<file path="config.mk">
export PLATFORM = ihp-sg13g2
export DESIGN_NAME = gaussian_stream_ctrl
export DESIGN_NICKNAME = d
export VERILOG_FILES = /design/src/rtl/gaussian_stream_ctrl.sv
export SDC_FILE = /design/constraint.sdc
export NUM_CORES = 1
export LEC_CHECK = 0
export BUFFER_PORTS_ARGS = -buffer_cell sg13g2_buf_2
export CAP_MARGIN = 20
export CELL_PAD_IN_SITES_DETAIL_PLACEMENT = 1
export CELL_PAD_IN_SITES_GLOBAL_PLACEMENT = 2
export CORE_MARGIN = 25
export CORE_UTILIZATION = 34
export DETAILED_ROUTE_END_ITERATION = 10
export PLACE_DENSITY_LB_ADDON = 0.1
export SETUP_SLACK_MARGIN = 0.4
export SLEW_MARGIN = 20
export SYNTH_ARGS = -nofsm -noshare
export SYNTH_HDL_FRONTEND = slang
export SYNTH_SLANG_ARGS = --single-unit
</file>
<file path="constraint.sdc">
create_clock -name clk -period 1.45 [get_ports clk]
set_input_delay 0.29 -clock clk [delete_from_list [all_inputs] [get_ports clk]]
set_output_delay 0.29 -clock clk [all_outputs]
set_load 0.1 [all_outputs]
</file>
<file path="src/rtl/gaussian_stream_ctrl.sv">
// gaussian_stream_ctrl: clock-enable gating, valid/bubble slot tagging and
// frame accounting around an external fixed-latency Gaussian blur core.
module gaussian_stream_ctrl #(
  parameter int DATA_W   = 8,
  parameter int PIPE_LAT = 5,
  parameter int IMG_W    = 640,
  parameter int IMG_H    = 480
) (
  input  logic              clk,
  input  logic              global_reset_n,
  input  logic              start,
  input  logic              din_empty,
  input  logic [DATA_W-1:0] data_in,
  output logic              rd_en,
  input  logic              full,
  output logic              wr_en,
  output logic [DATA_W-1:0] data_out,
  output logic [DATA_W-1:0] core_din,
  output logic              core_clk_en,
  output logic              core_sreset,
  input  logic [DATA_W-1:0] core_dout,
  output logic              busy,
  output logic              frame_done
);

  localparam int TOTAL = IMG_W * IMG_H;
  localparam int CNT_W = $clog2(TOTAL + 1);
  localparam logic [CNT_W-1:0] LAST_IDX = CNT_W'(TOTAL - 1);

  typedef enum logic [2:0] {IDLE, CLEAR, RUN, DRAIN, DONE} state_t;

  state_t              state_reg, state_next;
  logic [PIPE_LAT-1:0] tag_reg, tag_next, tag_shifted, tag_after;
  logic [CNT_W-1:0]    in_cnt_reg, in_cnt_next;
  logic [CNT_W-1:0]    out_cnt_reg, out_cnt_next;
  logic                in_run, in_drain, result_pending, advance;

  // Slot 0 receives "real pixel" only while popping upstream; DRAIN feeds bubbles.
  assign tag_shifted[0] = in_run;
  generate
    for (genvar gi = 1; gi < PIPE_LAT; gi++) begin : g_tag_shift
      assign tag_shifted[gi] = tag_reg[gi-1];
    end
  endgenerate

  // Handshake path: purely combinational from state, tags, din_empty and full.
  always_comb begin
    in_run         = (state_reg == RUN);
    in_drain       = (state_reg == DRAIN);
    result_pending = tag_reg[PIPE_LAT-1];
    // Only a real result at the core output can be blocked by a full FIFO;
    // bubbles are simply discarded, so they never stall the pipeline.
    advance        = ((in_run && !din_empty) || in_drain) && !(full && result_pending);
    tag_after      = advance ? tag_shifted : tag_reg;
    core_clk_en    = advance;
    rd_en          = advance && in_run;
    wr_en          = advance && result_pending;
    core_din       = in_run ? data_in : '0;
    core_sreset    = (state_reg == CLEAR);
    busy           = (state_reg != IDLE);
    frame_done     = (state_reg == DONE);
    data_out       = core_dout;
  end

  // Next-state, tag shifting and pixel counters.
  always_comb begin
    state_next   = state_reg;
    tag_next     = tag_reg;
    in_cnt_next  = in_cnt_reg;
    out_cnt_next = out_cnt_reg;
    case (state_reg)
      IDLE: begin
        if (start) state_next = CLEAR;
      end
      CLEAR: begin
        tag_next     = '0;
        in_cnt_next  = '0;
        out_cnt_next = '0;
        state_next   = RUN;
      end
      RUN: begin
        // The final pop still completes in this cycle; draining starts next.
        if (rd_en && (in_cnt_reg == LAST_IDX)) state_next = DRAIN;
      end
      DRAIN: begin
        // Leave only once no real result remains anywhere in the core.
        if (tag_after == '0) state_next = DONE;
      end
      DONE: begin
        state_next = IDLE;
      end
      default: begin
        state_next = IDLE;
      end
    endcase
    if (advance) tag_next = tag_shifted;
    if (rd_en) in_cnt_next = in_cnt_reg + CNT_W'(1);
    if (wr_en) out_cnt_next = out_cnt_reg + CNT_W'(1);
  end

  // State, tag and counter registers; reset may strike mid-frame.
  always_ff @(posedge clk or negedge global_reset_n) begin
    if (!global_reset_n) begin
      state_reg   <= IDLE;
      tag_reg     <= '0;
      in_cnt_reg  <= '0;
      out_cnt_reg <= '0;
    end else begin
      state_reg   <= state_next;
      tag_reg     <= tag_next;
      in_cnt_reg  <= in_cnt_next;
      out_cnt_reg <= out_cnt_next;
    end
  end

endmodule

</file>
-- Word-level counts from Yosys, hierarchy flattened
Cells that the tools add are included.
- output and inout port bits: 22
- ROM bits: 0
- input bits: 21
- memories kept: 0
- bits in latches: 0
- flip-flop bits (word level): 27
- word-level logic and storage cells: 37
- RAM bits: 0
- equal/unequal tests: 8
- add/subtract/negate cells: 1
- reduce and logical (&&, ||, !) cells: 15
- multiplexer cells: 10
- $mul: 0
- $lt $le $gt $ge: 0
- shifts and indexed selects: 0
- div/mod/pow operators: 0
- bitwise gates (word level): 0
- operator list (kind ; number):
    19-bit 2-to-1 mux ; 2
    19-bit by 1-bit adder with 19-bit output (second input constant) ; 1
    19-bit equality test (second input constant) ; 1
    5-bit 2-to-1 mux ; 3
    3-bit case mux with 4 select lines ; 1
    3-bit 2-to-1 mux ; 3
    8-bit 2-to-1 mux ; 1
    3-bit by 2-bit equality test with 1-bit output (second input constant) ; 2
    1-bit logical AND ; 6
    5-bit zero test ; 1
    2-bit by 1-bit != test with 1-bit output (second input constant) ; 2
    2-bit nonzero test ; 2
    3-bit by 1-bit equality test with 1-bit output (second input constant) ; 1
    3-bit equality test (second input constant) ; 1
    3-bit zero test ; 1
    3-bit AND reduction ; 1
    3-bit nonzero test ; 1
    1-bit zero test ; 2
    2-bit != test (second input constant) ; 1
    1-bit logical OR ; 1

-- Logic depth before layout (Yosys ltp)
Gate-level depths: netlist of the first run.
- depth in word-level cells: 8
- mapped depth: 7
- depth with buffers taken out: 5

-- Worst setup path after synthesis of the first run
No wires, ideal clock.
- path type: input -> output
- start: input port din_empty
- end: output port wr_en
- required time: 1.160 ns
- slack: -0.242 ns
- arrival time: 1.402 ns
- cell stages on the path: 3
- cells stage by stage: a221oi_1 buf_1 and2_1
- cells in the longest elaborated chain, start to end: 5
- ends and longest elaborated chain (element ; line ; RTL):
    start: declaration ; 12 ; input logic din_empty,
    1-bit zero test ; 53 ; advance = ((in_run && !din_empty) || in_drain) && !(full && result_pending);
    1-bit logical AND ; 53 ;
    1-bit logical OR ; 53 ;
    1-bit logical AND ; 53 ;
    named net core_clk_en ; 19 ; output logic core_clk_en,
    1-bit logical AND ; 57 ; wr_en = advance && result_pending;
    end: declaration ; 16 ; output logic wr_en,
The timed path passes the listed nets, and every way through them passes these cells.

-- Worst setup path in the final report of the first run
- start: register state_reg[2]
- end: register state_reg[1]
- cells in the longest elaborated chain, start to end: 8
- ends and longest elaborated chain (element ; line ; RTL):
    start: declaration ; 32 ; state_t state_reg, state_next;
    start signal: assignment ; 109 ; state_reg <= state_next;
    3-bit by 2-bit equality test with 1-bit output ; 48, 71 ;
    1-bit logical AND ; 53 ;
    1-bit logical OR ; 53 ;
    1-bit logical AND ; 53 ;
    5-bit 2-to-1 mux or 1-bit logical AND (tied branches) ; 54, 56 ;
    5-bit zero test or 1-bit logical AND (tied branches) ; 87, 83 ;
    2-bit by 1-bit != test with 1-bit output (no line) ; n/a ;
    3-bit AND reduction (no line) ; n/a ;
Parallel ways exist; a longest one is shown, timed or not.
A chain may end at the register's enable or synchronous reset.

==> results of run 1 <==
==> stage by stage <==
step / area (sq um) / worst slack (ns) / TNS (ns) / hold WS, ns / power [mW]
floorplan: 3100 / 0.193 / 0 / 0.272 / 2.22
global placement: 3350 / 0.177 / 0 / 0.281 / 2.44
detailed placement: 3350 / 0.127 / 0 / 0.290 / 2.47
CTS: 4470 / 0.214 / 0 / 0.305 / 3.53
global route: 4770 / -0.0387 / -0.0387 / 0.329 / 3.96
finish: 4770 / 0.0189 / 0 / 0.309 / 3.81
==> final timing paths <==
path	cells past startpoint	slack [ns]	end
min	2	0.31	tag_reg[2]
min reg2reg	2	0.31	tag_reg[2]
max	12	0.02	state_reg[1]
max in group asynchronous	2	0.79	state_reg[0]
max reg2reg	12	0.02	state_reg[1]
min in group asynchronous	1	0.34	in_cnt_reg[10]
==> layout make-up <==
| cell class | instances | area, sq um | area share, % |
|---|---|---|---|
| sequential | 27 | 1340 | 28.1 |
| inverter | 13 | 90.7 | 1.90 |
| multi-input combinational | 139 | 1550 | 32.5 |
| timing repair buffer | 98 | 1710 | 35.9 |
| clock buffer | 5 | 72.6 | 1.52 |
| clock inverter | 1 | 5.44 | 0.114 |
==> layer usage <==
layer   up-vias  track usage (%)
Metal1      895                -
Metal2      867             13.5
Metal3       38             7.65
Metal4        0           0.0856
Metal5        -                0
==> cells in the mapped netlist (2+ instances only) <==
cell	count
and2_1	12
and4_1	2
buf_4	3
nor3_1	8
mux2_1	10
dfrbpq_1	27
nand3_1	20
buf_1	13
a21oi_1	9
nand2_1	16
nand3b_1	4
nor2_1	6
inv_1	12
nand4_1	14
nor4_1	7
or3_1	2
o21ai_1	10
buf_2	4
a21o_1	6
nand2b_1	6
==> power groups by stage <==
stage | logic [mW] | registers (mW) | clock network, mW
global route | 2.35 | 1.27 | 0.341
detailed placement | 1.19 | 1.27 | 0
CTS | 1.96 | 1.26 | 0.311
floorplan | 0.973 | 1.25 | 0
global placement | 1.18 | 1.27 | 0
finish | 2.24 | 1.26 | 0.300
==> worst max-delay path, cell delays in order (launching register included) <==
cell and delay (ns):
dfrbpq_2 0.20, buf_2 0.08, nor2b_2 0.05, buf_1 0.08
buf_2 0.07, buf_1 0.07, buf_2 0.07, buf_1 0.06
buf_1 0.07, buf_2 0.10, nand2_2 0.07, o21ai_1 0.21
or3_1 0.17
==> cell families (layout without fill, tap and decap cells) <==
| group | Yosys count | count (layout) | share of synthesized area [%] |
|---|---|---|---|
| mux | 10 | 10 | 5.96 |
| simple gates | 101 | 101 | 32.1 |
| buf+inv | 34 | 117 | 9.00 |
| compound gates | 27 | 27 | 9.00 |
| xor+xnor | 1 | 1 | 0.477 |
| flops | 27 | 27 | 43.5 |
==> cells in the final DEF (no fill, tap or decap), types with 11 or more instances in the layout <==
| cell type | Yosys | final |
|---|---|---|
| buf_1 | 13 | 37 |
| buf_16 | 0 | 17 |
| buf_2 | 4 | 22 |
| buf_8 | 1 | 17 |
| dfrbpq_1 | 27 | 18 |
| inv_1 | 12 | 11 |
| nand2_1 | 16 | 15 |
| nand3_1 | 20 | 20 |
| nand4_1 | 14 | 14 |
==> what timing repair did <==
item,in CTS,in global routing
gates resized for setup,87,25
setup buffers,38,10
pin swaps,21,9
hold buffers,0,0
endpoints found under the setup margin,39,41
==> results.cfg, run 1 <==
[setup_path]
critical_path_class = flop to flop
critPathArrivalTime_ns = 1.50
startpoint_type = flop
r2r_start = state_reg[2]
endpoint_kind = flop
startpoint = state_reg[2]
worstPathMaxFanout = 3
worstPathRequired_ns = 1.52

[outcome]
status = complete, no violations

[synth]
ys_seq_area_share_pct = 43.5
synth_area_leaders = dfrbpq_1, mux2_1, nand3_1, nand4_1, nand2_1
syn_nets = 221
synth-main-ff-cell = dfrbpq_1
yosysUniqueCellTypes = 29
netlist_area_sq_um = 3040
post-synth-top-area-cell = dfrbpq_1
ys_warn_count = 1
synth_seq_cells = 27
syn_inst = 200
syn_avg_cell_area_sq_um = 15.2
yosysTopAreaCellShare_pct = 43.5

[sta]
min_period_ns = 1.43
slew_headroom_pct = 90.1
drv_slew = 0
finalClockSkew_ns = 0.00657
drv_fanout = 0
final-setup-viol-count = 0
fin_crit_sh_pct = 98.7
rsz0062_at_grt = yes
clock.fmax_ghz = 0.699
hold_viol_final = 0
worstMarginPinSlew_ns = 0.248

[power]
ir_worst_vdd_uv = 4630
pwr-share-seq_pct = 33.2
power_frac_comb_pct = 58.9
p_leak_nw = 257
switching_share_pct = 34.3
p_clk_share_pct = 7.9
p_switching_mw = 1.30
p_int_mw = 2.50
p_per_area_nw_per_um2 = 798

[placement]
dp.cells = 229
port_buffers = 26
gp_congestion = 0.568
dp_hpwl_microns = 5310

[routing]
routed-wl-metal3_microns = 3420
top_layer = Metal4
vias_per_cell = 6.36
routed_wl_microns = 8390
wl_per_cell_microns = 29.7
wl_metal4_microns = 174
wl_metal2_microns = 4790
dr.first_iter.drc_count = 113
drt_pass1_iterations = 4
post-route-drc-count = 0
num_vias = 1800
drtAntennaViolNets = 0

[die]
start_util_pct = 35.7
taps = 0
dieWidth_microns = 145
pin_count = 43
fp.dieH_microns = 145
core.rowCount = 24
core_area_sq_um = 8530
die-area_sq_um = 20900

[global_routing]
grt_pass1_wl_microns = 12400
grt_pass1_vias = 1846
grt_antenna_before_repair = 0
grt_max_degree = 9
gr-usage-all-layers_pct = 5.13
overflow = 0

[final_layout]
final_util_pct = 55.9
largest_reg_flops = 19
fill_cells = 548
syn_to_final_growth_pct = 56.8
final_nets = 305
diodes = 0
layout-drive-gt1-share_pct = 37.1
layout.cells.non_filler = 283

[min_path]
worstHoldPathType = flop to flop
hp-start = tag_reg[1]

[clock_tree]
h-tree-depth = 2
tritoncts = done
clock-sinks = 27
path_clk_slew_ns = 0.05
cts_buffer_depth = 2
root_buffer = buf_4
clock_latency_ns = 0.20
cts_made_buffers = 5

[job]
maxCapViolCount = 0
No activity file was read; power rests on OpenSTA's default activity.
==> run 2, diff against run 1 <==
--- a/config.mk
+++ b/config.mk
@@ -7,10 +7,10 @@
 export LEC_CHECK = 0
 export BUFFER_PORTS_ARGS = -buffer_cell sg13g2_buf_2
 export CAP_MARGIN = 20
-export CELL_PAD_IN_SITES_DETAIL_PLACEMENT = 1
-export CELL_PAD_IN_SITES_GLOBAL_PLACEMENT = 2
+export CELL_PAD_IN_SITES_DETAIL_PLACEMENT = 0
+export CELL_PAD_IN_SITES_GLOBAL_PLACEMENT = 1
 export CORE_MARGIN = 25
-export CORE_UTILIZATION = 34
+export CORE_UTILIZATION = 42
 export DETAILED_ROUTE_END_ITERATION = 10
 export PLACE_DENSITY_LB_ADDON = 0.1
 export SETUP_SLACK_MARGIN = 0.4
==> constraint.sdc (replaced) <==
create_clock -name clk -period 1.4 [get_ports clk]
set_input_delay 0.28 -clock clk [delete_from_list [all_inputs] [get_ports clk]]
set_output_delay 0.28 -clock clk [all_outputs]
set_load 0.1 [all_outputs]
==> run 2 against run 1 <==
Effect of this change:
- combinational power is 18% lower
- utilization is 4.9 points higher
- flip-flop and latch count stayed put
- sequential share of layout area is 3.3 points higher
- cell count is 5.3% lower
- power is 8.9% lower
- wire length is 13% lower
==> results.cfg, run 2 (synthesis results as in run 1) <==
[setup_path]
crit_top_cell = buf_16
slowest_delay_ns = 0.20
worstReg2RegEnd = in_cnt_reg[6]
r2r_cells = 11
startpoint = state_reg[2]
cp_slowest_cell = dfrbpq_2
path_cells = buf_1 > buf_8 > nor2b_2 > nand3_1 > buf_4 > inv_4 > buf_16 > buf_16
critical_path_class = flop to primary output
cp_num_cells = 8
worstPathRequired_ns = 1.12
worst-r2r-setup-slack_ns = 0.15
r2r_start = state_reg[2]
crit_family = buffers and inverters
worst-path-buf-inv = 6
worstPathMaxFanout = 7
critPathArrivalTime_ns = 0.99
endpoint_kind = primary output
crit_end = rd_en
startpoint_type = flop

[sta]
clock.fmax_ghz = 0.788
rsz0062_at_grt = yes
slew_headroom_pct = 90.5
finalClockSkew_ns = 0.00698
setup_tns_ns = 0
hold_viol_final = 0
drv_fanout = 0
drv_slew = 0
min_period_ns = 1.27
fin_crit_sh_pct = 90.7
worstMarginPinSlew_ns = 0.238
final-setup-viol-count = 0

[die]
taps = 0
start_util_pct = 43.3
pin_count = 43
die-area_sq_um = 18300
core_area_sq_um = 7030
core.rowCount = 22
fp.dieH_microns = 135
dieWidth_microns = 135

[global_routing]
grt_antenna_before_repair = 0
gr-usage-all-layers_pct = 5.43
grt_pass1_vias = 1732
overflow = 0
grt_pass1_wl_microns = 11100
grt_max_degree = 9

[final_layout]
largest_reg_flops = 19
fill_cells = 363
layout-drive-gt1-share_pct = 38.4
diodes = 0
multiInputGateArea_sq_um = 1590
syn_to_final_growth_pct = 40.5
seqCellArea_sq_um = 1340
final_nets = 288
final_common_cell = buf_1
layout_common_cells = buf_1, buf_2, buf_8, nand3_1, dfrbpq_1

[placement]
port_buffers = 26
gp_congestion = 0.481
dp_hpwl_microns = 4840

[routing]
drt_pass1_iterations = 4
routed-wl-metal3_microns = 2640
dr.first_iter.drc_count = 133
wl_per_cell_microns = 27.3
num_vias = 1682
post-route-drc-count = 0
wl_metal4_microns = 314
wl_metal2_microns = 4350
drtAntennaViolNets = 0
routed_wl_microns = 7310
vias_per_cell = 6.28

[power]
p_per_area_nw_per_um2 = 811
ir_worst_vdd_uv = 5780
total_power_mw = 3.47
p_leak_nw = 210

[clock_tree]
root_buffer = buf_4
path_clk_slew_ns = 0.05
cts_buffer_depth = 2
clock-sinks = 27
h-tree-depth = 2
tritoncts = done
cts_made_buffers = 5
cts_hold_buf = 0
clock_latency_ns = 0.20

[job]
maxCapViolCount = 0

[min_path]
worstHoldPathType = input pin to asynchronous set/reset pin

[outcome]
status = complete, no violations
[run 2: cell types whose count changed in the layout (fill, tap and decap cells not counted), sizes merged]
cell	previous run	this run
buf	103	88
[run 2: worst min-delay path by stage]
stage | cells past startpoint | slack (ns) | start | end
detailed placement | 2 | 0.29 | tag_reg[3] | tag_reg[4]
finish | 1 | 0.31 | global_reset_n | in_cnt_reg[10]
global route | 1 | 0.31 | global_reset_n | in_cnt_reg[10]
CTS | 2 | 0.31 | tag_reg[3] | tag_reg[4]
floorplan | 2 | 0.27 | tag_reg[3] | tag_reg[4]
global placement | 2 | 0.28 | tag_reg[1] | tag_reg[2]
[run 2: power by group]
group / total (mW) / internal [mW] / switching (mW)
clock: 0.326 / 0.151 / 0.176
combinational: 1.84 / 0.856 / 0.981
sequential: 1.30 / 1.23 / 0.0748
total: 3.47 / 2.23 / 1.23
[run 2: stage by stage]
stage	cells	hold slack (ns)	util, %	area, sq um	worst slack, ns
2_1_floorplan	200	0.272	-	3110	0.163
3_3_place_gp	227	0.282	47.0	3300	0.173
3_5_place_dp	227	0.291	47.0	3300	0.150
4_1_cts	262	0.305	58.4	4100	0.180
5_1_grt	268	0.309	60.8	4270	0.0629
6_report	268	0.306	60.8	4270	0.130
[run 2: timing repair]
item	in CTS	in global routing
gates resized for setup	70	20
pin swaps	13	11
setup buffers	27	6
setup endpoints to repair	39	39
[run 2: metal layers]
metal | vias to the layer above | GRT usage, % | share of wire, %
Metal3 | 54 | 7.46 | 36
Metal2 | 767 | 15.0 | 60
Metal1 | 861 | - | -
Metal5 | - | 0 | 0
Metal4 | 0 | 0.206 | 4.3
[run 2: area by class of cell]
type,instances,share of cell area (%)
clock buffer,7,2.04
clock inverter,1,0.127
inverter,13,2.04
multi-input combinational,139,37.1
sequential,27,31.4
timing repair buffer,81,27.3
==> run 3, diff against run 2 <==
--- a/config.mk
+++ b/config.mk
@@ -11,6 +11,7 @@
 export CELL_PAD_IN_SITES_GLOBAL_PLACEMENT = 1
 export CORE_MARGIN = 25
 export CORE_UTILIZATION = 42
+export CTS_BUF_LIST = sg13g2_buf_16
 export DETAILED_ROUTE_END_ITERATION = 10
 export PLACE_DENSITY_LB_ADDON = 0.1
 export SETUP_SLACK_MARGIN = 0.4
==> run 3 against run 2 <==
Effect of this change:
- worst setup slack improved by 0.12 ns
- die area unchanged
- sequential power about the same
- clock skew decreased by 0.0046 ns
- critical endpoint is now wr_en
==> results.cfg, run 3 (synthesis results as in run 1) <==
[setup_path]
path_cells = nand2b_2 > a221oi_1 > buf_2 > and2_2 > buf_16
startpoint_type = flop
worstPathRequired_ns = 1.12
cp_slowest_cell = dfrbpq_2
critPathArrivalTime_ns = 0.87
crit_family = simple AND/OR/NAND/NOR gates
critical_path_class = flop to primary output
slowest_delay_ns = 0.19
worstPathMaxFanout = 4
endpoint_kind = primary output
worst-path-buf-inv = 2

[global_routing]
grt_max_degree = 9
grt_pass1_wl_microns = 11400
grt_antenna_before_repair = 0
overflow = 0
gr-usage-all-layers_pct = 5.47
grt_pass1_vias = 1771

[die]
pin_count = 43
die-area_sq_um = 18300
fp.dieH_microns = 135
dieWidth_microns = 135
core_area_sq_um = 7030
start_util_pct = 43.3
taps = 0
core.rowCount = 22

[final_layout]
final_nets = 295
final_common_cell = buf_1
final_util_pct = 65.1
layout.cells.non_filler = 275
largest_reg_flops = 19
layout-drive-gt1-share_pct = 38.5
finalInstanceArea_sq_um = 4570
layout_common_cells = buf_1, buf_2, buf_8, nand3_1, dfrbpq_1
syn_to_final_growth_pct = 50.3
diodes = 0

[routing]
drtAntennaViolNets = 0
wl_per_cell_microns = 26.5
routed_wl_microns = 7280
routed-wl-metal3_microns = 2710
wl_metal2_microns = 4440
num_vias = 1712
dr.first_iter.drc_count = 103
drt_pass1_iterations = 4
wl_metal4_microns = 136
post-route-drc-count = 0
vias_per_cell = 6.23

[clock_tree]
tritoncts = done
root_buffer = buf_16
cts_made_buffers = 5
h-tree-depth = 2
path_clk_slew_ns = 0.02
clock-sinks = 27
cts_buffer_depth = 2
clock_latency_ns = 0.14

[sta]
drv_fanout = 0
slew_headroom_pct = 90.5
min_period_ns = 1.15
rsz0062_at_grt = yes
worstMarginPinSlew_ns = 0.237
fin_crit_sh_pct = 82.3
fin_hold_ws_ns = 0.299
hold_viol_final = 0
final-setup-viol-count = 0
setup_ws_ns = 0.248
finalClockSkew_ns = 0.00236
clock.fmax_ghz = 0.868
setup_tns_ns = 0
drv_slew = 0

[job]
maxCapViolCount = 0

[outcome]
status = complete, no violations

[power]
total_power_mw = 4.01
ir_worst_vdd_uv = 7580
p_per_area_nw_per_um2 = 876
p_leak_nw = 205

[placement]
dp.cells = 227
pre_cts_slack_ns = 0.150
dpl_cell_area_sq_um = 3300
dp_hpwl_microns = 4840
port_buffers = 26
gp_congestion = 0.481

[min_path]
worstHoldPathType = flop to flop
-- run 3: final timing paths --
check / from / depth (start not counted) / to / slack, ns
setup reg to reg: state_reg[2] / 9 / in_cnt_reg[2] / 0.26
max in group asynchronous: global_reset_n / 2 / tag_reg[3] / 0.71
setup / recovery: state_reg[2] / 5 / wr_en / 0.25
hold reg to reg: tag_reg[0] / 2 / tag_reg[1] / 0.30
hold / removal: tag_reg[0] / 2 / tag_reg[1] / 0.30
min in group asynchronous: global_reset_n / 1 / in_cnt_reg[10] / 0.38
-- run 3: metal layers --
metal | GRT usage, % | part of all wire (%) | up-vias
Metal2 | 15.4 | 61 | 806
Metal1 | - | - | 879
Metal3 | 7.40 | 37 | 27
Metal4 | 0.0257 | 1.9 | 0
Metal5 | 0 | 0 | -
-- run 3: layout make-up --
cell class                      count  area (sq um)
Sequential cell                    27          1340
Timing Repair Buffer               88          1340
Clock inverter                      3          16.3
Clock buffer                        5           227
Inverter                           13          83.5
Fill cell                         319          2450
Multi-Input combinational cell    139          1560
-- run 3: worst register-to-register path, stage delays in order, from the launching register on --
cell,delay (ns)
dfrbpq_2,0.19
buf_2,0.08
nor2b_2,0.06
nand3_1,0.09
buf_2,0.11
inv_4,0.04
buf_2,0.08
buf_8,0.08
mux2_1,0.16
a21o_1,0.13
-- run 3: power breakdown --
part	switching, mW	total, mW	internal (mW)
Combinational	0.993	1.94	0.945
Clock	0.235	0.762	0.527
Sequential	0.0718	1.31	1.24
Total	1.30	4.01	2.71
-- run 3: what timing repair did --
item | CTS | global route
gates resized for setup | 86 | 11
pin swaps | 17 | 13
setup buffers | 32 | 8
setup endpoints to repair | 38 | 39
hold buffers | 0 | 0
